`config.mk`:
```
export PLATFORM = ihp-sg13g2
export DESIGN_NAME = turnstile_controller
export DESIGN_NICKNAME = d
export VERILOG_FILES = /design/src/rtl/turnstile_controller.sv
export SDC_FILE = /design/constraint.sdc
export NUM_CORES = 1
export LEC_CHECK = 0
export BUFFER_PORTS_ARGS = -buffer_cell sg13g2_buf_4
export CAP_MARGIN = 25
export CORE_MARGIN = 20
export CORE_UTILIZATION = 48
export DETAILED_ROUTE_END_ITERATION = 8
export PLACE_DENSITY = 0.76
export SYNTH_ARGS = -nofsm -noshare
export SYNTH_HDL_FRONTEND = slang
export SYNTH_SLANG_ARGS = --single-unit
```
`constraint.sdc`:
```
create_clock -name i_clk -period 1 [get_ports i_clk]
set_input_delay 0.05 -clock i_clk [delete_from_list [all_inputs] [get_ports i_clk]]
set_output_delay 0.05 -clock i_clk [all_outputs]
set_load 0.005 [all_outputs]
```
`src/rtl/turnstile_controller.sv`:
```
// Coin-operated turnstile: edge-detected coin/push sensors, credit store and passage counter.
// Defining TURNSTILE_ALARM_EN adds the forced-push ALARM state and its hold timer.
module turnstile_controller #(
    parameter int FARE         = 1,
    parameter int CREDIT_W     = 4,
    parameter int COUNT_W      = 16,
    parameter int ALARM_CYCLES = 8
) (
    input  logic                i_clk,
    input  logic                i_reset_n,
    input  logic                i_coin,
    input  logic                i_push,
    output logic                o_locked,
    output logic [CREDIT_W-1:0] o_credit,
    output logic [COUNT_W-1:0]  o_pass_count,
    output logic                o_coin_reject,
    output logic                o_alarm,
    output logic [1:0]          o_state
);

    localparam logic [CREDIT_W-1:0] FARE_C     = CREDIT_W'(FARE);
    localparam logic [CREDIT_W-1:0] CREDIT_MAX = {CREDIT_W{1'b1}};

    if (FARE < 1 || FARE >= (1 << CREDIT_W)) begin : g_bad_fare
        $error("turnstile_controller: FARE out of range for CREDIT_W");
    end
    if (ALARM_CYCLES < 1) begin : g_bad_alarm
        $error("turnstile_controller: ALARM_CYCLES must be at least 1");
    end

`ifdef TURNSTILE_ALARM_EN
    typedef enum logic [1:0] {
        S_LOCKED   = 2'd0,
        S_UNLOCKED = 2'd1,
        S_ALARM    = 2'd2
    } state_t;

    localparam int TIMER_W = (ALARM_CYCLES > 1) ? $clog2(ALARM_CYCLES) : 1;
    localparam logic [TIMER_W-1:0] TIMER_LAST = TIMER_W'(ALARM_CYCLES - 1);

    logic [TIMER_W-1:0] timer_q, timer_d;
`else
    typedef enum logic [1:0] {
        S_LOCKED   = 2'd0,
        S_UNLOCKED = 2'd1
    } state_t;
`endif

    state_t              state_q, state_d;
    logic [CREDIT_W-1:0] credit_q, credit_d, credit_mid;
    logic [COUNT_W-1:0]  count_q, count_d;
    logic                reject_q, reject_d;
    logic                coin_q, push_q;
    logic                coin_ev, push_ev;
    logic                unlock_ok;

    // Samples reset high so a sensor already active at reset release is not an event.
    always_ff @(posedge i_clk or negedge i_reset_n) begin
        if (!i_reset_n) begin
            coin_q <= 1'b1;
            push_q <= 1'b1;
        end else begin
            coin_q <= i_coin;
            push_q <= i_push;
        end
    end

    assign coin_ev = i_coin & ~coin_q;
    assign push_ev = i_push & ~push_q;

    always_ff @(posedge i_clk or negedge i_reset_n) begin
        if (!i_reset_n) begin
            state_q  <= S_LOCKED;
            credit_q <= '0;
            count_q  <= '0;
            reject_q <= 1'b0;
`ifdef TURNSTILE_ALARM_EN
            timer_q  <= '0;
`endif
        end else begin
            state_q  <= state_d;
            credit_q <= credit_d;
            count_q  <= count_d;
            reject_q <= reject_d;
`ifdef TURNSTILE_ALARM_EN
            timer_q  <= timer_d;
`endif
        end
    end

    always_comb begin
        state_d    = state_q;
        count_d    = count_q;
        reject_d   = 1'b0;
        credit_mid = credit_q;
`ifdef TURNSTILE_ALARM_EN
        timer_d    = timer_q;
`endif
        // A passage is charged against the credit held before any same-cycle coin.
        if (push_ev && state_q == S_UNLOCKED) begin
            credit_mid = credit_q - FARE_C;
            count_d    = count_q + COUNT_W'(1);
        end

        credit_d = credit_mid;
        if (coin_ev) begin
            if (credit_mid == CREDIT_MAX) begin
                reject_d = 1'b1;
            end else begin
                credit_d = credit_mid + CREDIT_W'(1);
            end
        end

        unlock_ok = (credit_d >= FARE_C);

        case (state_q)
            S_LOCKED: begin
`ifdef TURNSTILE_ALARM_EN
                if (push_ev) begin
                    state_d = S_ALARM;
                    timer_d = TIMER_LAST;
                end else if (unlock_ok) begin
                    state_d = S_UNLOCKED;
                end
`else
                if (unlock_ok) begin
                    state_d = S_UNLOCKED;
                end
`endif
            end
            S_UNLOCKED: state_d = unlock_ok ? S_UNLOCKED : S_LOCKED;
`ifdef TURNSTILE_ALARM_EN
            S_ALARM: begin
                if (timer_q == '0) begin
                    state_d = unlock_ok ? S_UNLOCKED : S_LOCKED;
                end else begin
                    timer_d = timer_q - TIMER_W'(1);
                end
            end
`endif
            default: state_d = S_LOCKED;
        endcase
    end

    assign o_locked      = (state_q != S_UNLOCKED);
    assign o_credit      = credit_q;
    assign o_pass_count  = count_q;
    assign o_coin_reject = reject_q;
    assign o_state       = state_q;
`ifdef TURNSTILE_ALARM_EN
    assign o_alarm       = (state_q == S_ALARM);
`else
    assign o_alarm       = 1'b0;
`endif

endmodule

```
==> results of run 1 <==
[stage by stage]
stage               utilization  cell area, µm²  hold slack [ps]
finish                   0.7003            2785            52.95
global route             0.7003            2785            31.80
CTS                      0.6875            2734            48.28
detailed placement       0.6656            2647            190.8
global placement         0.6656            2647            189.0
floorplan                     -            2110            100.8
[flip-flops by register name, indices dropped and copies added (netlist names)]
name / count
o_coin_reject: 1
push_q: 1
coin_q: 1
o_credit: 4
o_state: 1
o_pass_count: 16
[cell families (layout without fill, tap and decap cells)]
group | count (synthesis) | in the layout
AOI/OAI and AO/OA | 11 | 11
xor gates and xnor gates | 18 | 18
buffers and inverters | 13 | 69
DFF | 24 | 24
muxes | 1 | 1
other | 1 | 2
and+or+nand+nor | 46 | 46
[per-layer routing]
layer   global-route usage  part of all wire  vias to the layer above
Metal5                   0                 0                        -
Metal4            0.001318             0.032                        0
Metal3             0.07275              0.41                       29
Metal2              0.1511              0.56                      449
Metal1                   -                 -                      525
[layout make-up]
cell class / count / area (µm²) / share of cell area
Clock buffer: 5 / 45.36 / 0.01629
Inverter: 6 / 32.66 / 0.01173
Tie cell: 2 / 14.52 / 0.005212
Multi-Input combinational cell: 76 / 845.5 / 0.3036
Sequential cell: 24 / 1183 / 0.4248
Timing Repair Buffer: 58 / 664.1 / 0.2384
[timing repair]
item                                    CTS  global route
endpoints found under the setup margin    4            14
resized for setup                         1             8
setup buffers                             1             4
endpoints found under the hold margin     2             0
hold buffers                              2             0
pin swaps                                 1             8
[power by group]
group	switching, mW	internal [mW]
clock network	0.185	0.100
registers	0.132	1.54
logic	0.321	0.403
total	0.638	2.04
[layout by cell type (no fill, tap or decap), drive strengths merged, types with 2 or more instances in the layout]
master and count:
inv 6, xnor2 15, dlygate4sd3 2, and3 2, dfrbpq 24, nor4 3, o21ai 2, nand3 11
nand2 8, buf 61, tielo 2, nand4 9, nand2b 2, nor3 2, and2 4, xor2 3
a21oi 8
[worst paths after layout]
path	to	cells past startpoint	slack, ps
setup / recovery	o_pass_count[9]$_DFFE_PN0P_	5	20
hold / removal	o_credit[3]$_DFF_PN0_	1	50
setup reg to reg	o_pass_count[9]$_DFFE_PN0P_	5	20
hold reg to reg	o_pass_count[15]$_DFFE_PN0P_	1	290
max in group asynchronous	o_pass_count[6]$_DFFE_PN0P_	2	650
min in group i_clk	o_pass_count[13]$_DFFE_PN0P_	5	150
[worst max-delay path, stage by stage, from the launching register on]
cell and delay [ps]:
dfrbpq_2 210, nand3_1 140, nor4_2 150, buf_8 120, nand4_1 130, xnor2_1 120
==> metrics.yaml, run 1 <==
floorplan:
  start_util: 0.5287
  die_w_um: 106.2
  rows: 16
  dieArea_mm2: 0.01128
  pin_count: 29
  die_height_um: 106.2
  nWellTaps: 0
  core_mm2: 0.003977
worst_setup_path:
  cp.required_ps: 1090
  end_kind: "register"
  regToRegStartpoint: "o_state[0]$_DFFE_PN0P_"
  critPathLaunch: "o_state[0]$_DFFE_PN0P_"
  critPathArrivalTime_ps: 1070
  critPathLaunchType: "register"
  crit_type: "register to register"
  crit_path_max_fanout: 8
place:
  dp_hpwl_um: 3200
  place_inst: 160
  post-place-ws_ps: -13.90
  portBuffers: 26
  gp_congestion: 0.4738
routing:
  drt_iter0_markers: 62
  drcViolationCount: 0
  wl_um: 3986
  wl_metal2_um: 2236
  dr.pass1.iters: 4
  drt-vias-per-instance: 5.865
  dr_wl_metal4_um: 129
  drtAntennaViolNets: 0
  via_count: 1003
  wl_metal3_um: 1620
  route.detailed.wl_per_inst_um: 23.31
yosys:
  yosys-top-cells-area: "dfrbpq_1 56%, xnor2_1 10%, nand3_1 4.7%"
  synthSimpleGateAreaFrac: 0.2140
  ys_seq_area_frac: 0.5591
  synth_xor_area_frac: 0.1242
  synth_compound_area_frac: 0.05004
  yosysUniqueCellTypes: 25
  synth_mux_area_frac: 0.008628
  yosysTopAreaCellShare: 0.5591
  synth-seq-cells: 24
  synth_top_area_cell: "dfrbpq_1"
  avgSynthCellArea_um2: 18.45
  synth.most_common_cell: "dfrbpq_1"
  synth_common_cells: "24 x dfrbpq_1, 15 x xnor2_1, 11 x nand3_1"
  synthFlopType: "dfrbpq_1"
  syn_inst: 114
  synth_area_mm2: 0.002103
  synth_comb_area_leader: "simple AND/OR/NAND/NOR gates"
  yosys_warnings: 1
timing:
  finalCritPeriodShare: 0.9803
  slew_viol_final: 0
  skew_ps: 5.356
  worstMarginPinSlew_ps: 231.2
  hold_viol: 0
  worst_slack_ps: 19.74
  final.min_clock_period_ps: 980.3
  clock.fmax_mhz: 1020
  finalSetupViolations: 0
  relSlewSlack: 0.9078
  grt_setup_unrepaired: "true"
  setup_tns_ps: 0
  drv_fanout: 0
clocking:
  clockRootBuffer: "buf_2"
  clock_sinks: 24
  clk_latency_ps: 200
  htreeDepth: 2
  clk_pin_slew_ps: 70
  cts_buffer_depth: 2
  cts_tree: "done"
  cts_buffers: 5
finish:
  drive_above_1_share: 0.2456
  diodes: 0
  nets: 177
  area_delta_synth_final_pct: 32.44
  fill_cells: 192
  instances_no_fill: 171
power:
  total_power_mw: 2.682
  p_leak_nw: 93.80
  power_density_mw_per_mm2: 962.9
  ir_drop_v: 0.01338
global_routing:
  grt_max_degree: 9
  grt_pass1_wl_um: 6501
  antenna_found_initial: 0
  grt_pass1_vias: 1010
  grt-ovfl-total: 0
  grtUsageTotal: 0.05367
min_path:
  min_path_type: "input pin to async pin"
outcome:
  status: "finished clean"
flow_run:
  maxCapViolCount: 0
No activity file was read; power rests on OpenSTA's default activity.
==> run 2: changes to the inputs <==
--- a/config.mk
+++ b/config.mk
@@ -5,12 +5,15 @@
 export SDC_FILE = /design/constraint.sdc
 export NUM_CORES = 1
 export LEC_CHECK = 0
+export ABC_AREA = 1
 export BUFFER_PORTS_ARGS = -buffer_cell sg13g2_buf_4
 export CAP_MARGIN = 25
 export CORE_MARGIN = 20
-export CORE_UTILIZATION = 48
+export CORE_UTILIZATION = 47
 export DETAILED_ROUTE_END_ITERATION = 8
 export PLACE_DENSITY = 0.76
+export SLEW_MARGIN = 20
 export SYNTH_ARGS = -nofsm -noshare
 export SYNTH_HDL_FRONTEND = slang
 export SYNTH_SLANG_ARGS = --single-unit
+export TNS_END_PERCENT = 1
==> metrics.yaml, run 2 <==
global_routing:
  grtUsageTotal: 0.05097  # -0.002699
  antenna_found_initial: 0  # unchanged
  grt-ovfl-total: 0  # unchanged
  busiest_layer: "Metal2"
  grt_max_degree: 9  # unchanged
  grt_use_metal3: 0.06689  # -0.005853
  grt_use_metal2: 0.1484  # -0.002723
  grt_pass1_wl_um: 5860  # -9.9%
  grt.metal4_usage: 0  # -0.001318
  grt_pass1_vias: 943  # -6.6%
yosys:
  synth-seq-cells: 24  # unchanged
  yosysUniqueCellTypes: 17  # -32%
  ys_seq_area_frac: 0.6201  # +0.06099
  yosys_warnings: 1  # unchanged
  syn_inst: 104  # -8.8%
  yosys-top-cells-area: "dfrbpq_1 62%, xnor2_1 7.7%, nor2_1 4.6%"
  synthFlopType: "dfrbpq_1"
  synth.most_common_cell: "dfrbpq_1"
  avgSynthCellArea_um2: 18.23  # -1.2%
  synth_area_mm2: 0.001896  # -9.8%
  synth_common_cells: "24 x dfrbpq_1, 15 x inv_1, 12 x nor2_1"
  yosysTopAreaCellShare: 0.6201  # +0.06099
  synth_top_area_cell: "dfrbpq_1"
flow_run:
  maxCapViolCount: 0  # unchanged
finish:
  final_common_cell: "buf_1"
  final_cell_mix: "37 x buf_1, 26 x buf_4, 24 x dfrbpq_1, 14 x inv_1, 11 x buf_2"
  nets: 184  # +4.0%
  diodes: 0  # unchanged
  instances_no_fill: 178  # +4.1%
  drive_above_1_share: 0.2697  # +0.02405
  fin_util: 0.7056  # +0.005356
  postLayoutCellArea_mm2: 0.002684  # -3.6%
  largest_reg_flops: 16  # unchanged
  area_delta_synth_final_pct: 41.53
clocking:
  cts_buffers: 5  # unchanged
  clock_sinks: 24  # unchanged
  cts_buffer_depth: 2  # unchanged
  htreeDepth: 2  # unchanged
  clockRootBuffer: "buf_2"
  cts_tree: "done"
  clk_pin_slew_ps: 70  # about the same
  clk_latency_ps: 200  # about the same
routing:
  drtAntennaViolNets: 0  # unchanged
  dr.pass1.iters: 4  # unchanged
  route.detailed.wl_per_inst_um: 20.67  # -11%
  via_count: 915  # -8.8%
  wl_um: 3680  # -7.7%
  drcViolationCount: 0  # unchanged
  drt-vias-per-instance: 5.140  # -12%
  drt_iter0_markers: 44  # -29%
worst_setup_path:
  critPathArrivalTime_ps: 1270  # +200 ps
  end_kind: "register"
  crit_type: "register to register"
  critPathLaunchType: "register"
  cp.required_ps: 1070  # -20 ps
  crit_path_max_fanout: 3  # -5
timing:
  grt_setup_unrepaired: "true"
  clock.fmax_mhz: 836.1  # -18%
  finalSetupViolations: 19  # +19
  skew_ps: 7.136  # +1.780 ps
  worstMarginPinSlew_ps: 228.2  # -2.947 ps
  relSlewSlack: 0.9090  # +0.001175
  finalCritPeriodShare: 1.196  # +0.2158
  hold_viol: 0  # unchanged
  slew_viol_final: 0  # unchanged
  worst_slack_ps: -196.0  # -215.8 ps
  final.min_clock_period_ps: 1196  # +215.8 ps
  drv_fanout: 0  # unchanged
place:
  gp_congestion: 0.4812  # +1.6%
  dp_hpwl_um: 2756  # -14%
  place_area_mm2: 0.002498  # -5.6%
  place_inst: 161  # +0.63%
  portBuffers: 26  # unchanged
  post-place-ws_ps: -228.5  # -214.6 ps
floorplan:
  start_util: 0.4986  # -0.03017
  rows: 16  # unchanged
  core_mm2: 0.003803  # -4.4%
  die_w_um: 103.5  # -2.5%
  pin_count: 29  # unchanged
  nWellTaps: 0  # unchanged
  dieArea_mm2: 0.01072  # -5.0%
  die_height_um: 103.5  # -2.5%
power:
  ir_drop_v: 0.01080  # -19%
  power_density_mw_per_mm2: 1039  # +7.9%
  p_leak_nw: 87.63  # -6.6%
outcome:
  status: "complete, but fails checks"
  failed_checks: "negative setup slack"
min_path:
  min_path_type: "input pin to register"
## run 2: changes by cell type after synthesis, sizes merged, moves of 2 or more
cell / change
nand3: -8
xnor2: -5
nor4: -3
nand3b: +2
nor2: +11
and2: -4
nand2: +3
nand2b: -2
inv: +10
and3: -2
nand4: -5
nor3: +2
buf: -5
## run 2: cells by family (layout without fill, tap and decap cells)
family | after synthesis | count (layout) | synth area share
DFF | 24 | 24 | 0.6201
and+or+nand+nor | 37 | 37 | 0.1665
other | 1 | 2 | 0.003828
buffers and inverters | 18 | 91 | 0.05455
AOI/OAI and AO/OA | 10 | 10 | 0.04785
xor gates and xnor gates | 14 | 14 | 0.1072
## run 2: stage by stage
step                      power, mW  setup TNS, ps  hold WS [ps]
after CTS                     2.774          -1610         37.41
final                         2.789          -1959         46.33
after floorplan               1.948         -931.9         100.8
after detailed placement      2.451          -1584         182.2
after global placement        2.414         -495.3         178.7
after global routing          2.951          -3903         25.54
## run 2: timing repair
item,4_1_cts,5_1_grt
gates resized for setup,7,8
cloned,0,0
hold buffers,1,0
endpoints found under the hold margin,1,0
setup buffers,10,2
setup endpoints to repair,16,21
pin swaps,3,8
## run 2: layout make-up
cell class	instances	area, µm²
Sequential cell	24	1176
Fill cell	180	1119
Timing Repair Buffer	70	716.7
Multi-Input combinational cell	61	640.5
Inverter	16	90.72
Clock buffer	5	45.36
Tie cell	2	14.52
## run 2: critical path, cell delays in order (launching register included)
cell      delay, ps
dfrbpq_1        200
nand3_1          90
buf_2           110
buf_2            80
xor2_1          110
nor2_1           90
inv_1            60
nor2_2           80
nand2_2          80
nor2_2           80
inv_2            40
o21ai_1          50
## run 2: final timing paths
check / cells past startpoint / endpoint / slack (ps) / from
min reg2reg: 1 / o_pass_count[15]$_DFFE_PN0P_ / 290 / o_pass_count[15]$_DFFE_PN0P_
min in group asynchronous: 1 / o_pass_count[13]$_DFFE_PN0P_ / 60 / i_reset_n
max reg2reg: 11 / o_credit[1]$_DFF_PN0_ / -200 / o_state[0]$_DFFE_PN0P_
max: 11 / o_credit[1]$_DFF_PN0_ / -200 / o_state[0]$_DFFE_PN0P_
max in group asynchronous: 2 / o_pass_count[9]$_DFFE_PN0P_ / 650 / i_reset_n
min: 3 / push_q$_DFF_PN1_ / 50 / i_push
## run 2: power breakdown
| group | switching (mW) | total, mW | internal (mW) |
|---|---|---|---|
| combinational | 0.381 | 0.840 | 0.459 |
| clock | 0.195 | 0.295 | 0.100 |
| sequential | 0.0876 | 1.65 | 1.57 |
## run 2: metal layers
metal	vias up	wire [µm]
Metal5	-	0
Metal4	0	109
Metal3	24	1318
Metal2	398	2252
Metal1	493	-
==> run 3: changes to the inputs <==
--- a/config.mk
+++ b/config.mk
@@ -5,13 +5,12 @@
 export SDC_FILE = /design/constraint.sdc
 export NUM_CORES = 1
 export LEC_CHECK = 0
-export ABC_AREA = 1
 export BUFFER_PORTS_ARGS = -buffer_cell sg13g2_buf_4
 export CAP_MARGIN = 25
 export CORE_MARGIN = 20
-export CORE_UTILIZATION = 47
+export CORE_UTILIZATION = 53
 export DETAILED_ROUTE_END_ITERATION = 8
-export PLACE_DENSITY = 0.76
+export PLACE_DENSITY = 0.8
 export SLEW_MARGIN = 20
 export SYNTH_ARGS = -nofsm -noshare
 export SYNTH_HDL_FRONTEND = slang
==> constraint.sdc (replaced) <==
create_clock -name i_clk -period 1.2 [get_ports i_clk]
set_input_delay 0.06 -clock i_clk [delete_from_list [all_inputs] [get_ports i_clk]]
set_output_delay 0.06 -clock i_clk [all_outputs]
set_load 0.005 [all_outputs]
==> metrics.yaml, run 3 (synthesis gave the netlist of run 1 again) <==
outcome:
  status: "finished clean"
min_path:
  min_path_type: "input pin to async pin"
timing:
  setup_tns_ps: 0  # +1959 ps
  slew_viol_final: 0  # unchanged
  grt_setup_unrepaired: "false"
  hold_viol: 0  # unchanged
  finalCritPeriodShare: 0.9337
  finalSetupViolations: 0  # -19
  final.min_clock_period_ps: 1120
  relSlewSlack: 0.8809  # -0.02810
  clock.fmax_mhz: 892.5
  drv_fanout: 0  # unchanged
  skew_ps: 5.634  # -1.502 ps
  worstMarginPinSlew_ps: 298.7  # +70.45 ps
finish:
  final_cell_mix: "26 x buf_4, 24 x dfrbpq_1, 15 x xnor2_1, 11 x nand3_1"
  final_common_cell: "buf_4"
  largest_reg_flops: 16  # unchanged
  area_delta_synth_final_pct: 23.47
  drive_above_1_share: 0.2237  # -0.04598
  instances_no_fill: 152  # -15%
  nets: 158  # -14%
  diodes: 0  # unchanged
  postLayoutCellArea_mm2: 0.002596  # -3.2%
  fin_util: 0.7338  # +0.02822
floorplan:
  start_util: 0.5944  # +0.09579
  rows: 15  # -1
  nWellTaps: 0  # unchanged
  dieArea_mm2: 0.01061  # -1.0%
  core_mm2: 0.003538  # -7.0%
  die_height_um: 103.0  # -0.51%
  die_w_um: 103.0  # -0.51%
  pin_count: 29  # unchanged
worst_setup_path:
  crit_path_max_fanout: 8  # +5
  regToRegStartpoint: "o_state[0]$_DFFE_PN0P_"
  cp.required_ps: 1290  # +220 ps
  r2r-end: "o_pass_count[9]$_DFFE_PN0P_"
  critPathArrivalTime_ps: 1210  # -60 ps
  crit_type: "input pin to register"
  worstRegToRegCells: 5  # -6
  r2r_slack_ps: 120  # +320 ps
  critPathLaunchType: "input pin"
  end_kind: "register"
power:
  power_density_mw_per_mm2: 830.9  # -20%
  power_frac_seq: 0.659  # +0.066
  p_sw_frac: 0.2316  # -0.006251
  clockPowerShare: 0.111  # +0.005
  p_int_mw: 1.658  # -22%
  ir_drop_v: 0.006900  # -36%
  p_leak_nw: 77.68  # -11%
  pwr-share-comb: 0.231  # -0.070
  switching_power_mw: 0.4997  # -25%
global_routing:
  antenna_found_initial: 0  # unchanged
  grtUsageTotal: 0.05141  # +0.0004358
  grt_max_degree: 9  # unchanged
  grt_pass1_vias: 966  # +2.4%
  grt-ovfl-total: 0  # unchanged
  grt_pass1_wl_um: 5968  # +1.8%
routing:
  drt-vias-per-instance: 5.921  # +15%
  via_count: 900  # -1.6%
  drtAntennaViolNets: 0  # unchanged
  dr.pass1.iters: 4  # unchanged
  drcViolationCount: 0  # unchanged
  wl_um: 3604  # -2.1%
  drt_iter0_markers: 45  # +2.3%
  route.detailed.wl_per_inst_um: 23.71  # +15%
place:
  place_area_mm2: 0.002515  # +0.65%
  dp_hpwl_um: 2795  # +1.4%
  place_inst: 145  # -9.9%
  portBuffers: 26  # unchanged
  gp_congestion: 0.4936  # +2.6%
clocking:
  htreeDepth: 2  # unchanged
  clock_sinks: 24  # unchanged
  clk_pin_slew_ps: 70  # about the same
  clk_latency_ps: 200  # about the same
  clockRootBuffer: "buf_2"
  cts_tree: "done"
  cts_buffer_depth: 2  # unchanged
  cts_buffers: 5  # unchanged
  cts_setup_buffers: 0  # -10
flow_run:
  maxCapViolCount: 0  # unchanged
## run 3: worst max path at each step
stage / start / to / slack [ps] / cells after the start
2_1_floorplan: o_state[0]$_DFFE_PN0P_ / o_pass_count[9]$_DFFE_PN0P_ / 160 / 4
3_3_place_gp: o_state[0]$_DFFE_PN0P_ / o_pass_count[9]$_DFFE_PN0P_ / 140 / 5
3_5_place_dp: o_state[0]$_DFFE_PN0P_ / o_pass_count[12]$_DFFE_PN0P_ / 100 / 5
4_1_cts: i_push / o_pass_count[9]$_DFFE_PN0P_ / 50 / 7
5_1_grt: o_pass_count[6]$_DFFE_PN0P_ / o_pass_count[15]$_DFFE_PN0P_ / 30 / 4
6_report: i_push / o_pass_count[9]$_DFFE_PN0P_ / 80 / 7
## run 3: timing repair
action                     in CTS  in global routing
hold endpoints to repair        2                  0
setup endpoints to repair       0                  5
hold buffers                    2                  0
gates resized for setup         0                  2
## run 3: through the flow
stage | setup slack (ps) | hold slack [ps] | total power [mW]
5_1_grt | 32.93 | 43.74 | 2.272
3_3_place_gp | 140.3 | 199.1 | 1.929
4_1_cts | 48.98 | 57.45 | 2.174
3_5_place_dp | 95.17 | 199.8 | 1.936
6_report | 79.61 | 63.83 | 2.157
2_1_floorplan | 164.8 | 110.8 | 1.661
## run 3: final cells by class
class	instances	area, µm²
clock buffers	5	45.36
fillers	150	941.7
inverters	6	32.66
multi-input cells	76	834.6
flip-flops and latches	24	1176
tie cells	2	14.52
repair buffers	39	493.5
## run 3: power by group through the flow
stage	sequential [mW]	combinational, mW	clock, mW
2_1_floorplan	1.39	0.267	0
4_1_cts	1.42	0.506	0.249
3_5_place_dp	1.44	0.496	0
3_3_place_gp	1.43	0.494	0
5_1_grt	1.44	0.556	0.278
6_report	1.42	0.497	0.239
## run 3: worst max-delay path, cell delays in order
cell and delay (ps):
dlygate4sd3_1 360, buf_4 100, nand3_1 110, nor4_2 150, buf_2 150, nand4_1 160, xnor2_1 120
## run 3: layer usage
metal,vias up,GRT usage,wire (µm)
Metal5,-,0,0
Metal4,0,0,28
Metal3,5,0.08035,1602
Metal2,412,0.1318,1973
Metal1,483,-,-
